<file path="src/rtl/led_scroll_ctrl_pkg.sv">
// Shared types and constants for the seven-segment scroll controller.
// Anode vectors are ordered {an3, an2, an1, an0} and are active-low.
package led_disp_pkg;

    localparam logic [3:0] BLANK_CODE = 4'hF;

    typedef logic [1:0] digit_idx_t;
    typedef logic [3:0] char_code_t;

    typedef enum logic [1:0] {
        IDLE,
        RUN,
        HOLD
    } scroll_state_t;

    localparam logic [3:0] AN_OFF  = 4'b1111;
    localparam logic [3:0] AN_DIG0 = 4'b1110;
    localparam logic [3:0] AN_DIG1 = 4'b1101;
    localparam logic [3:0] AN_DIG2 = 4'b1011;
    localparam logic [3:0] AN_DIG3 = 4'b0111;

    function automatic logic [3:0] anode_sel(input digit_idx_t d);
        logic [3:0] an;
        unique case (d)
            2'd0:    an = AN_DIG0;
            2'd1:    an = AN_DIG1;
            2'd2:    an = AN_DIG2;
            default: an = AN_DIG3;
        endcase
        return an;
    endfunction

endpackage

</file>
<file path="src/rtl/led_scroll_ctrl_if.sv">
// Message-write handshake between one requester and the scroll controller.
// A write is accepted on a clock edge where wr_valid and wr_ready are both high.
interface led_scroll_ctrl_if #(
    parameter int unsigned ADDR_W = 4
);
    import led_disp_pkg::*;

    logic              wr_valid;
    logic              wr_ready;
    logic [ADDR_W-1:0] wr_addr;
    char_code_t        wr_data;

    modport master (
        output wr_valid,
        output wr_addr,
        output wr_data,
        input  wr_ready
    );

    modport slave (
        input  wr_valid,
        input  wr_addr,
        input  wr_data,
        output wr_ready
    );

endinterface

</file>
<file path="src/rtl/led_scroll_ctrl_refresh_timer.sv">
// Digit-slot timer: refresh counter and current digit index (3 -> 2 -> 1 -> 0).
// With LED_SCROLL_GUARD_EN defined, anode enable lags the slot start by one cycle.
module led_refresh_timer
    import led_disp_pkg::*;
#(
    parameter int unsigned REFRESH_DIV = 16
) (
    input  logic       clk,
    input  logic       reset,
    output digit_idx_t o_digit,
    output logic       o_slot_start,
    output logic       o_an_load
);

    localparam int unsigned CNT_W = $clog2(REFRESH_DIV);

    logic [CNT_W-1:0] r_cnt;
    digit_idx_t       r_digit;
    logic             w_wrap;

    assign w_wrap = (r_cnt == CNT_W'(REFRESH_DIV - 1));

    always_ff @(posedge clk) begin
        if (reset) begin
            r_cnt   <= '0;
            r_digit <= 2'd3;
        end else if (w_wrap) begin
            r_cnt   <= '0;
            r_digit <= r_digit - 2'd1;
        end else begin
            r_cnt   <= r_cnt + CNT_W'(1);
        end
    end

    assign o_digit      = r_digit;
    assign o_slot_start = (r_cnt == '0);

`ifdef LED_SCROLL_GUARD_EN
    // Digit index is unchanged until the wrap, so cycle 1 still belongs to this slot.
    assign o_an_load = (r_cnt == CNT_W'(1));
`else
    assign o_an_load = o_slot_start;
`endif

endmodule

</file>
<file path="src/rtl/led_scroll_ctrl.sv">
// Four-digit display scheduler: message buffer, anode multiplexing, scroll FSM.
// Optional LED_SCROLL_GUARD_EN inserts one all-anodes-off cycle at each slot start.
module led_scroll_ctrl
    import led_disp_pkg::*;
#(
    parameter int unsigned MSG_LEN     = 16,
    parameter int unsigned REFRESH_DIV = 16,
    parameter int unsigned SCROLL_DIV  = 1024,
    parameter int unsigned HOLD_STEPS  = 4
) (
    input  logic                    clk,
    input  logic                    reset,
    led_scroll_ctrl_if.slave        wr_if,
    input  logic                    i_scroll_en,
    output logic                    o_an3,
    output logic                    o_an2,
    output logic                    o_an1,
    output logic                    o_an0,
    output char_code_t              o_char,
    output logic                    o_step_pulse
);

    localparam int unsigned ADDR_W   = $clog2(MSG_LEN);
    localparam int unsigned SCR_W    = $clog2(SCROLL_DIV);
    localparam int unsigned HOLD_CYC = (HOLD_STEPS == 0) ? 1 : HOLD_STEPS * SCROLL_DIV;
    localparam int unsigned HOLD_W   = (HOLD_CYC > 1) ? $clog2(HOLD_CYC) : 1;

    char_code_t        r_mem [MSG_LEN];
    logic [ADDR_W-1:0] r_base;
    scroll_state_t     r_state;
    logic [SCR_W-1:0]  r_scroll_cnt;
    logic [HOLD_W-1:0] r_hold_cnt;
    logic              r_step_pulse;
    logic              r_wr_ready;
    logic [3:0]        r_an;
    char_code_t        r_char;

    scroll_state_t     w_state_nxt;
    logic [ADDR_W-1:0] w_base_nxt;
    logic [SCR_W-1:0]  w_scroll_cnt_nxt;
    logic [HOLD_W-1:0] w_hold_cnt_nxt;
    logic              w_step;
    logic              w_wr_fire;
    digit_idx_t        w_digit;
    logic              w_slot_start;
    logic              w_an_load;
    logic [ADDR_W-1:0] w_rd_addr;

    led_refresh_timer #(
        .REFRESH_DIV (REFRESH_DIV)
    ) u_refresh (
        .clk          (clk),
        .reset        (reset),
        .o_digit      (w_digit),
        .o_slot_start (w_slot_start),
        .o_an_load    (w_an_load)
    );

    always_comb begin
        w_state_nxt      = r_state;
        w_base_nxt       = r_base;
        w_scroll_cnt_nxt = r_scroll_cnt;
        w_hold_cnt_nxt   = r_hold_cnt;
        w_step           = 1'b0;
        unique case (r_state)
            IDLE: begin
                if (i_scroll_en) begin
                    w_state_nxt = RUN;
                end
            end
            RUN: begin
                if (!i_scroll_en) begin
                    w_state_nxt = IDLE;
                end else if (r_scroll_cnt == SCR_W'(SCROLL_DIV - 1)) begin
                    w_scroll_cnt_nxt = '0;
                    w_base_nxt       = r_base + ADDR_W'(1);
                    w_step           = 1'b1;
                    // Pause once the window has wrapped back to the message start.
                    if ((r_base == ADDR_W'(MSG_LEN - 1)) && (HOLD_STEPS != 0)) begin
                        w_state_nxt    = HOLD;
                        w_hold_cnt_nxt = '0;
                    end
                end else begin
                    w_scroll_cnt_nxt = r_scroll_cnt + SCR_W'(1);
                end
            end
            HOLD: begin
                if (!i_scroll_en) begin
                    w_state_nxt    = IDLE;
                    w_hold_cnt_nxt = '0;
                end else if (r_hold_cnt == HOLD_W'(HOLD_CYC - 1)) begin
                    w_state_nxt      = RUN;
                    w_hold_cnt_nxt   = '0;
                    w_scroll_cnt_nxt = '0;
                end else begin
                    w_hold_cnt_nxt = r_hold_cnt + HOLD_W'(1);
                end
            end
            default: begin
                w_state_nxt = IDLE;
            end
        endcase
    end

    always_ff @(posedge clk) begin
        if (reset) begin
            r_state      <= IDLE;
            r_base       <= '0;
            r_scroll_cnt <= '0;
            r_hold_cnt   <= '0;
            r_step_pulse <= 1'b0;
            r_wr_ready   <= 1'b0;
        end else begin
            r_state      <= w_state_nxt;
            r_base       <= w_base_nxt;
            r_scroll_cnt <= w_scroll_cnt_nxt;
            r_hold_cnt   <= w_hold_cnt_nxt;
            r_step_pulse <= w_step;
            r_wr_ready   <= ~w_step;
        end
    end

    assign w_wr_fire = wr_if.wr_valid & r_wr_ready;

    always_ff @(posedge clk) begin
        if (reset) begin
            for (int unsigned i = 0; i < MSG_LEN; i++) begin
                r_mem[i] <= BLANK_CODE;
            end
        end else if (w_wr_fire) begin
            r_mem[wr_if.wr_addr] <= wr_if.wr_data;
        end
    end

    // Leftmost digit (an3) shows base; digit k shows base + (3 - k).
    assign w_rd_addr = r_base + ADDR_W'(2'd3 - w_digit);

    // Character is sampled once per slot, so a concurrent write shows from the next slot.
    always_ff @(posedge clk) begin
        if (reset) begin
            r_an   <= AN_OFF;
            r_char <= BLANK_CODE;
        end else begin
            if (w_slot_start) begin
                r_char <= r_mem[w_rd_addr];
            end
            if (w_an_load) begin
                r_an <= anode_sel(w_digit);
            end else if (w_slot_start) begin
                r_an <= AN_OFF;
            end
        end
    end

    assign {o_an3, o_an2, o_an1, o_an0} = r_an;
    assign o_char         = r_char;
    assign o_step_pulse   = r_step_pulse;
    assign wr_if.wr_ready = r_wr_ready;

endmodule
</file>
<file path="src/flat_wrapper.sv">
// flat-port wrapper written by rule: the top's interface ports become plain ports
module led_scroll_ctrl_flat import led_disp_pkg::*;
#(
    parameter int unsigned MSG_LEN     = 16,
    parameter int unsigned REFRESH_DIV = 16,
    parameter int unsigned SCROLL_DIV  = 1024,
    parameter int unsigned HOLD_STEPS  = 4
)
  (clk, reset, i_scroll_en, o_an3, o_an2, o_an1, o_an0, o_char, o_step_pulse, wr_if_wr_valid, wr_if_wr_addr, wr_if_wr_data, wr_if_wr_ready);
  led_scroll_ctrl_if wr_if_i ();
  input  logic clk;
  input  logic reset;
  input  logic i_scroll_en;
  output logic o_an3;
  output logic o_an2;
  output logic o_an1;
  output logic o_an0;
  output char_code_t o_char;
  output logic o_step_pulse;
  input wire logic [$bits(wr_if_i.wr_valid)-1:0] wr_if_wr_valid;
  input wire logic [$bits(wr_if_i.wr_addr)-1:0] wr_if_wr_addr;
  input wire logic [$bits(wr_if_i.wr_data)-1:0] wr_if_wr_data;
  output wire logic [$bits(wr_if_i.wr_ready)-1:0] wr_if_wr_ready;
  assign wr_if_i.wr_valid = wr_if_wr_valid;
  assign wr_if_i.wr_addr = wr_if_wr_addr;
  assign wr_if_i.wr_data = wr_if_wr_data;
  assign wr_if_wr_ready = wr_if_i.wr_ready;
  led_scroll_ctrl #(.MSG_LEN(MSG_LEN), .REFRESH_DIV(REFRESH_DIV), .SCROLL_DIV(SCROLL_DIV), .HOLD_STEPS(HOLD_STEPS)) u_core (.clk(clk), .reset(reset), .wr_if(wr_if_i), .i_scroll_en(i_scroll_en), .o_an3(o_an3), .o_an2(o_an2), .o_an1(o_an1), .o_an0(o_an0), .o_char(o_char), .o_step_pulse(o_step_pulse));
endmodule
</file>
<file path="config.mk">
export PLATFORM = ihp-sg13g2
export DESIGN_NAME = led_scroll_ctrl_flat
export DESIGN_NICKNAME = d
export VERILOG_FILES = /design/src/rtl/led_scroll_ctrl_pkg.sv /design/src/rtl/led_scroll_ctrl_if.sv /design/src/rtl/led_scroll_ctrl_refresh_timer.sv /design/src/rtl/led_scroll_ctrl.sv /design/src/flat_wrapper.sv
export SDC_FILE = /design/constraint.sdc
export NUM_CORES = 1
export LEC_CHECK = 0
export BUFFER_PORTS_ARGS = -buffer_cell sg13g2_buf_2
export CAP_MARGIN = 20
export CORE_UTILIZATION = 30
export DETAILED_ROUTE_END_ITERATION = 12
export PLACE_DENSITY_LB_ADDON = 0.25
export SLEW_MARGIN = 20
export SYNTH_ARGS = -nofsm -noshare
export SYNTH_HDL_FRONTEND = slang
export SYNTH_SLANG_ARGS = --single-unit
</file>
<file path="constraint.sdc">
create_clock -name clk -period 1.8 [get_ports clk]
set_clock_uncertainty 0.2 [all_clocks]
set_input_delay 0 -clock clk [delete_from_list [all_inputs] [get_ports clk]]
set_output_delay 0 -clock clk [all_outputs]
set_load 0.005 [all_outputs]
</file>
Word-level counts from Yosys, hierarchy flattened. Memories as Yosys holds them, arrays and structs flattened. A register that Yosys moved wholly into a read port is not among the register bits. Index checks and enable logic that the tools add are counted.

Register bits: 40. Bits in latches: 0. Memory bits (writable): 64. Memory bits (read-only): 0. Input bits: 12. Output and inout port bits: 10. Word-level logic and storage cells: 77. Memories: 1.

Memories: u_core.r_mem (words 16, bits a word 4, read ports 1, clocked after Yosys merged registers in 1, wr ports 16, line led_scroll_ctrl.sv:28) `char_code_t r_mem [MSG_LEN];`.

Add/subtract/negate cells: 7. Multipliers: 0. Div/mod/pow operators: 0. Magnitude comparators: 0. Equal/unequal tests: 17. Shift-type cells: 0. Mux-type cells: 31. Bitwise operators: 2. Reduce and logical (&&, ||, !) cells: 10.

Operator list (count): 2-to-1 mux 12 bit (5); 2-to-1 mux 10 bit (4); case mux 12 bit (2 select lines) (1); case mux 10 bit (2 select lines) (1); adder 12 x 1 -> 12 bit (second input constant) (1); equality test 12 bit (second input constant) (1); 2-to-1 mux 2 bit (6); 2-to-1 mux 4 bit (3); case mux 4 bit (3 select lines) (1); AND reduction 4 bit (3); adder 10 x 1 -> 10 bit (second input constant) (1); equality test 10 bit (second input constant) (1); 2-to-1 mux 1 bit (9); != test 3 x 2 -> 1 bit (second input constant) (3); adder 4 x 1 -> 4 bit (second input constant) (2); equality test 4 bit (second input constant) (2); != test 2 x 1 -> 1 bit (second input constant) (3); != test 2 bit (second input constant) (3); case mux 2 bit (3 select lines) (1); adder 4 bit (1); equality test 2 x 1 -> 1 bit (second input constant) (2); equality test 2 bit (second input constant) (2); logical NOT 2 bit (2); logical NOT 4 bit (1); 8 further kinds (8).

Depth between registers and ports, before layout.
Word-level depth: 6. Mapped depth: 10. Mapped depth without buffers: 6.

By module. From an unflattened synthesis, not the netlist that was laid out.

Cell total of the unflattened synthesis: 662. Area, all modules: 11203.7 um^2.

Modules (own cells, without submodules): led_scroll_ctrl (instances 1, cells each 638, area an instance 10726.5 um^2, seq. area each 4996.9 um^2); led_refresh_timer (instances 1, cells each 24, area an instance 477.2 um^2, seq. area each 293.9 um^2).

Worst setup path after synthesis. No wires, ideal clock.

Path type: reg2reg. From: register u_core.u_refresh.r_digit[0] (netlist: u_core.u_refresh.o_digit[0]). To: register u_core.r_char[2] (netlist: u_core.o_char[2]), read port of u_core.r_mem. Setup time: 0.124 ns. Arrival time: 1.123 ns. Slack: 0.353 ns. Cell stages (with the launch flop): 11. Buffers on the path: 4. Path through: dfrbpq_1 > buf_8 > nand2b_1 > buf_4 > a21oi_2 > xnor2_1 > buf_8 > buf_16 > mux4_1 > a22oi_1 > a21oi_1.

Cells in the longest elaborated chain, start to end: 2.

RTL lines: start: declaration (line led_scroll_ctrl_refresh_timer.sv:18) `digit_idx_t r_digit;`; start signal: assignment (line led_scroll_ctrl_refresh_timer.sv:29) `r_digit <= r_digit - 2'd1;`; subtractor 2 x 2 -> 3 bit (line led_scroll_ctrl.sv:136) `assign w_rd_addr = r_base + ADDR_W'(2'd3 - w_digit);`; adder 4 bit (line led_scroll_ctrl.sv:136); end: declaration (line led_scroll_ctrl.sv:36) `char_code_t r_char;`.

No other way between the ends. A chain may end at the register's enable or synchronous reset.

==> metrics <==
result of the run finished, violations left; violations in the final reports negative hold slack, max-fanout violations; CP peak stage delay 390 ps; type of the worst min-delay path in -> reg; required time worst endpoint 1770 ps; Critical-path top delay cell dlygate4sd3_1; Design Power 5.251 mW; gpl congestion between 0.4 and 0.5; area taken by flip-flops and latches around 0.0053 mm^2; number of inserted filler cells in the final layout 2120; end of the worst register-to-register path u_core.r_mem[0][3]; timing endpoint of the critical path u_core.r_mem[0][3]; routed wire length per instance 25.29 um; Num Clock Sinks approximately 110; IO Count 22; clock-pin slew reported for the worst setup and hold paths after clock tree synthesis 30 ps; area of the die 0.04868 mm^2; highest clock rate 618.6 MHz; chain of cells forming the critical path nand3b_1 -> buf_2 -> nor4_2 -> dlygate4sd3_1 -> buf_1 -> nor3_1 -> a21oi_1; share of Yosys cell area claimed by the top area cell type around half; total CTS buffers 17; Top Layer Used Metal4; remaining antenna violation count 0; instance count of the mapped netlist 588; core utilization of the finished layout 36.52%; dominant cell type by area after synthesis dfrbpq_1; Post-Place Cells 727; placed wire-length estimate 15040 um; worst path buffer plus inverter count 3; Cell Count, Final, Fillers Out 763; Max Root-Sink Buffers 2; Setup crit start u_core.wr_if.wr_ready; worst max-slew margin expressed relative to the limit 86.05%; total via count after detailed routing 4583; Initial DRT Pass Iterations 5; path type of the worst setup path reg -> reg; vertical die dimension 220.6 um; antenna violations before repair 0; routed length on Metal2 10280 um; RSZ-0062 raised after global routing false; total negative slack 0 ps; mean post-synth cell area 17.58 um^2; Syn-to-layout area delta 18.76%; Setup crit start kind flop; Hold Violations, Final 5; Metal3 wire length 8381 um; clock tree from TritonCTS built; root buffer cell buf_8; overall fraction of global-route tracks in use between 5 and 6%; Final Worst Setup Slack 183.6 ps; number of vias per cell after detailed routing about 6.0; Remaining Overflow, GRT 0; initial core utilization a little under a third; worst endpoint data arrival time 1590 ps; pins over their fanout limit 1; Inserted Diodes 0; post-route minimum period 1616 ps; total Metal4 wirelength after detailed routing 637 um; Crit Path Max Fanout 8; simple-gate portion of the synthesized area 21.59%; fin crit share 89.80%; Compound-Gate Fraction of Synth Area 13.27%; leading cell types by total area after synthesis dfrbpq_1 (51%), a21oi_1 (9.0%), nor3_1 (7.0%); power density normalized to cell area ~430 mW/mm^2; Critical Path Sink Type flop; Port Buffer Count 21; IR drop worst, VDD 9.824 mV; area of the mapped netlist 0.01034 mm^2; maximum number of pins on one net before global-route repair 17; multi-input logic area around 0.0044 mm^2; drt first-iter violations 296; Lkg Pwr 1396 nW; slew at the pin with the worst max-slew slack 349.7 ps; family with the most delay on the worst path buffers and inverters; cell area after layout about 0.012 mm^2; count of warnings emitted by yosys 1; hold slack -5.894 ps; Cells on Worst Hold Path 5; fraction of the yosys area taken by sequential cells 51.18%; share of final-layout standard cells stronger than drive strength 1 under 10%; via count of the first global-routing pass 4592; worst-case reg-to-reg path depth 7; Cell variety after synth 37; post-synthesis mux area share 5.967%; row count 48; cell area after placement 0.01126 mm^2; global-route wire length before repair approximately 30000 um; number of tapcells 0; NumNets Final just under 800; Std-Cell Core Area 0.03362 mm^2; commonest register cell after synthesis dfrbpq_1; worst-case setup slack after placement 135.1 ps; count of unresolved DRC violations after routing 0; XOR/XNOR share of the synthesized area 2.106%; Post-Route WL 19300 um; setup violation total in the final timing report 0; number of H-tree levels 4; dominant combinational cell family by area after synthesis simple AND/OR/NAND/NOR gates; # Max-Cap Violations 0; count of final max-slew check failures 0; clock latency at the later pin of the worst-skew pair 300 ps; startpoint of the lowest-slack register-to-register path u_core.wr_if.wr_ready; number of storage elements in the synthesis netlist approximately 110; reg-to-reg slack, setup 180 ps; cell depth of the worst setup path 7; width of the die 220.6 um
## timing repair
action | in CTS | in global routing
endpoints found under the hold margin | 99 | 0
gates resized for setup | 0 | 1
setup buffers | 0 | 2
setup endpoints to repair | 0 | 6
hold buffers | 13 | 0
## Yosys cell counts (8+ instances only)
cell type	count
a21oi_1	102
buf_1	25
dfrbpq_1	108
inv_1	17
mux2_1	13
mux4_1	10
nand2_1	17
nand2b_1	8
nand3_1	9
nand3b_1	15
nor2_1	44
nor2_2	13
nor2b_1	9
nor3_1	80
o21ai_1	27
xnor2_1	8
## worst min path at each step
stage | from | endpoint | slack [ps]
floorplan | i_scroll_en | u_core.r_state[0] | -100
global placement | i_scroll_en | u_core.r_state[0] | 7
detailed placement | i_scroll_en | u_core.r_state[0] | 10
CTS | i_scroll_en | u_core.r_state[0] | 60
global route | wr_if_wr_valid | u_core.r_mem[2][1] | 30
finish | wr_if_wr_valid | u_core.r_mem[2][2] | -6
## cells by family (layout without fill, tap and decap cells)
family	count (synthesis)	after routing
other	1	108
AOI/OAI and AO/OA	145	145
DFF	108	108
buffers and inverters	62	130
muxes	23	23
and+or+nand+nor	234	234
xor gates and xnor gates	15	15
## power by group
group          switching [mW]  internal, mW
clock                   0.693          1.34
sequential             0.0129          3.04
combinational           0.112        0.0541
## final cells by class
cell class	count	share of cell area, %
timing repair buffer	92	7.344
sequential	108	43.09
inverter	17	0.7537
tie	108	6.384
multi-input combinational	417	36.15
clock inverter	4	0.1773
clock buffer	17	6.103
## sequential cells by signal, summed over array words and instances, names as in the netlist
register,flops
u_core.wr_if.wr_ready,1
u_core.r_scroll_cnt,10
u_core.r_an,4
u_core.o_step_pulse,1
u_core.r_hold_cnt,12
u_core.r_mem,64
u_core.o_char,4
u_core.r_base,4
u_core.u_refresh.r_cnt,4
u_core.r_state,2
u_core.u_refresh.o_digit,2
## metal layers
| layer | vias to the layer above | GRT usage, % |
|---|---|---|
| Metal1 | 2431 | - |
| Metal2 | 2060 | 13.12 |
| Metal3 | 92 | 8.729 |
| Metal4 | 0 | 0.3067 |
| Metal5 | - | 0 |
## tightest hold or removal path: cells and delay by family
family                 cells  cell delay (ps)
AOI/OAI and AO/OA          1               80
and+or+nand+nor            2              160
buffers and inverters      2              190
## layout by cell type, fill, tap and decap left out, types with 15 or more instances in the layout
master / n
nor2_1: 44
dfrbpq_1: 108
a21oi_1: 102
buf_2: 24
buf_1: 50
nand3b_1: 15
nor3_1: 80
buf_16: 16
o21ai_1: 27
tiehi: 108
inv_1: 21
nand2_1: 17
(Power assumes the default switching activity.)
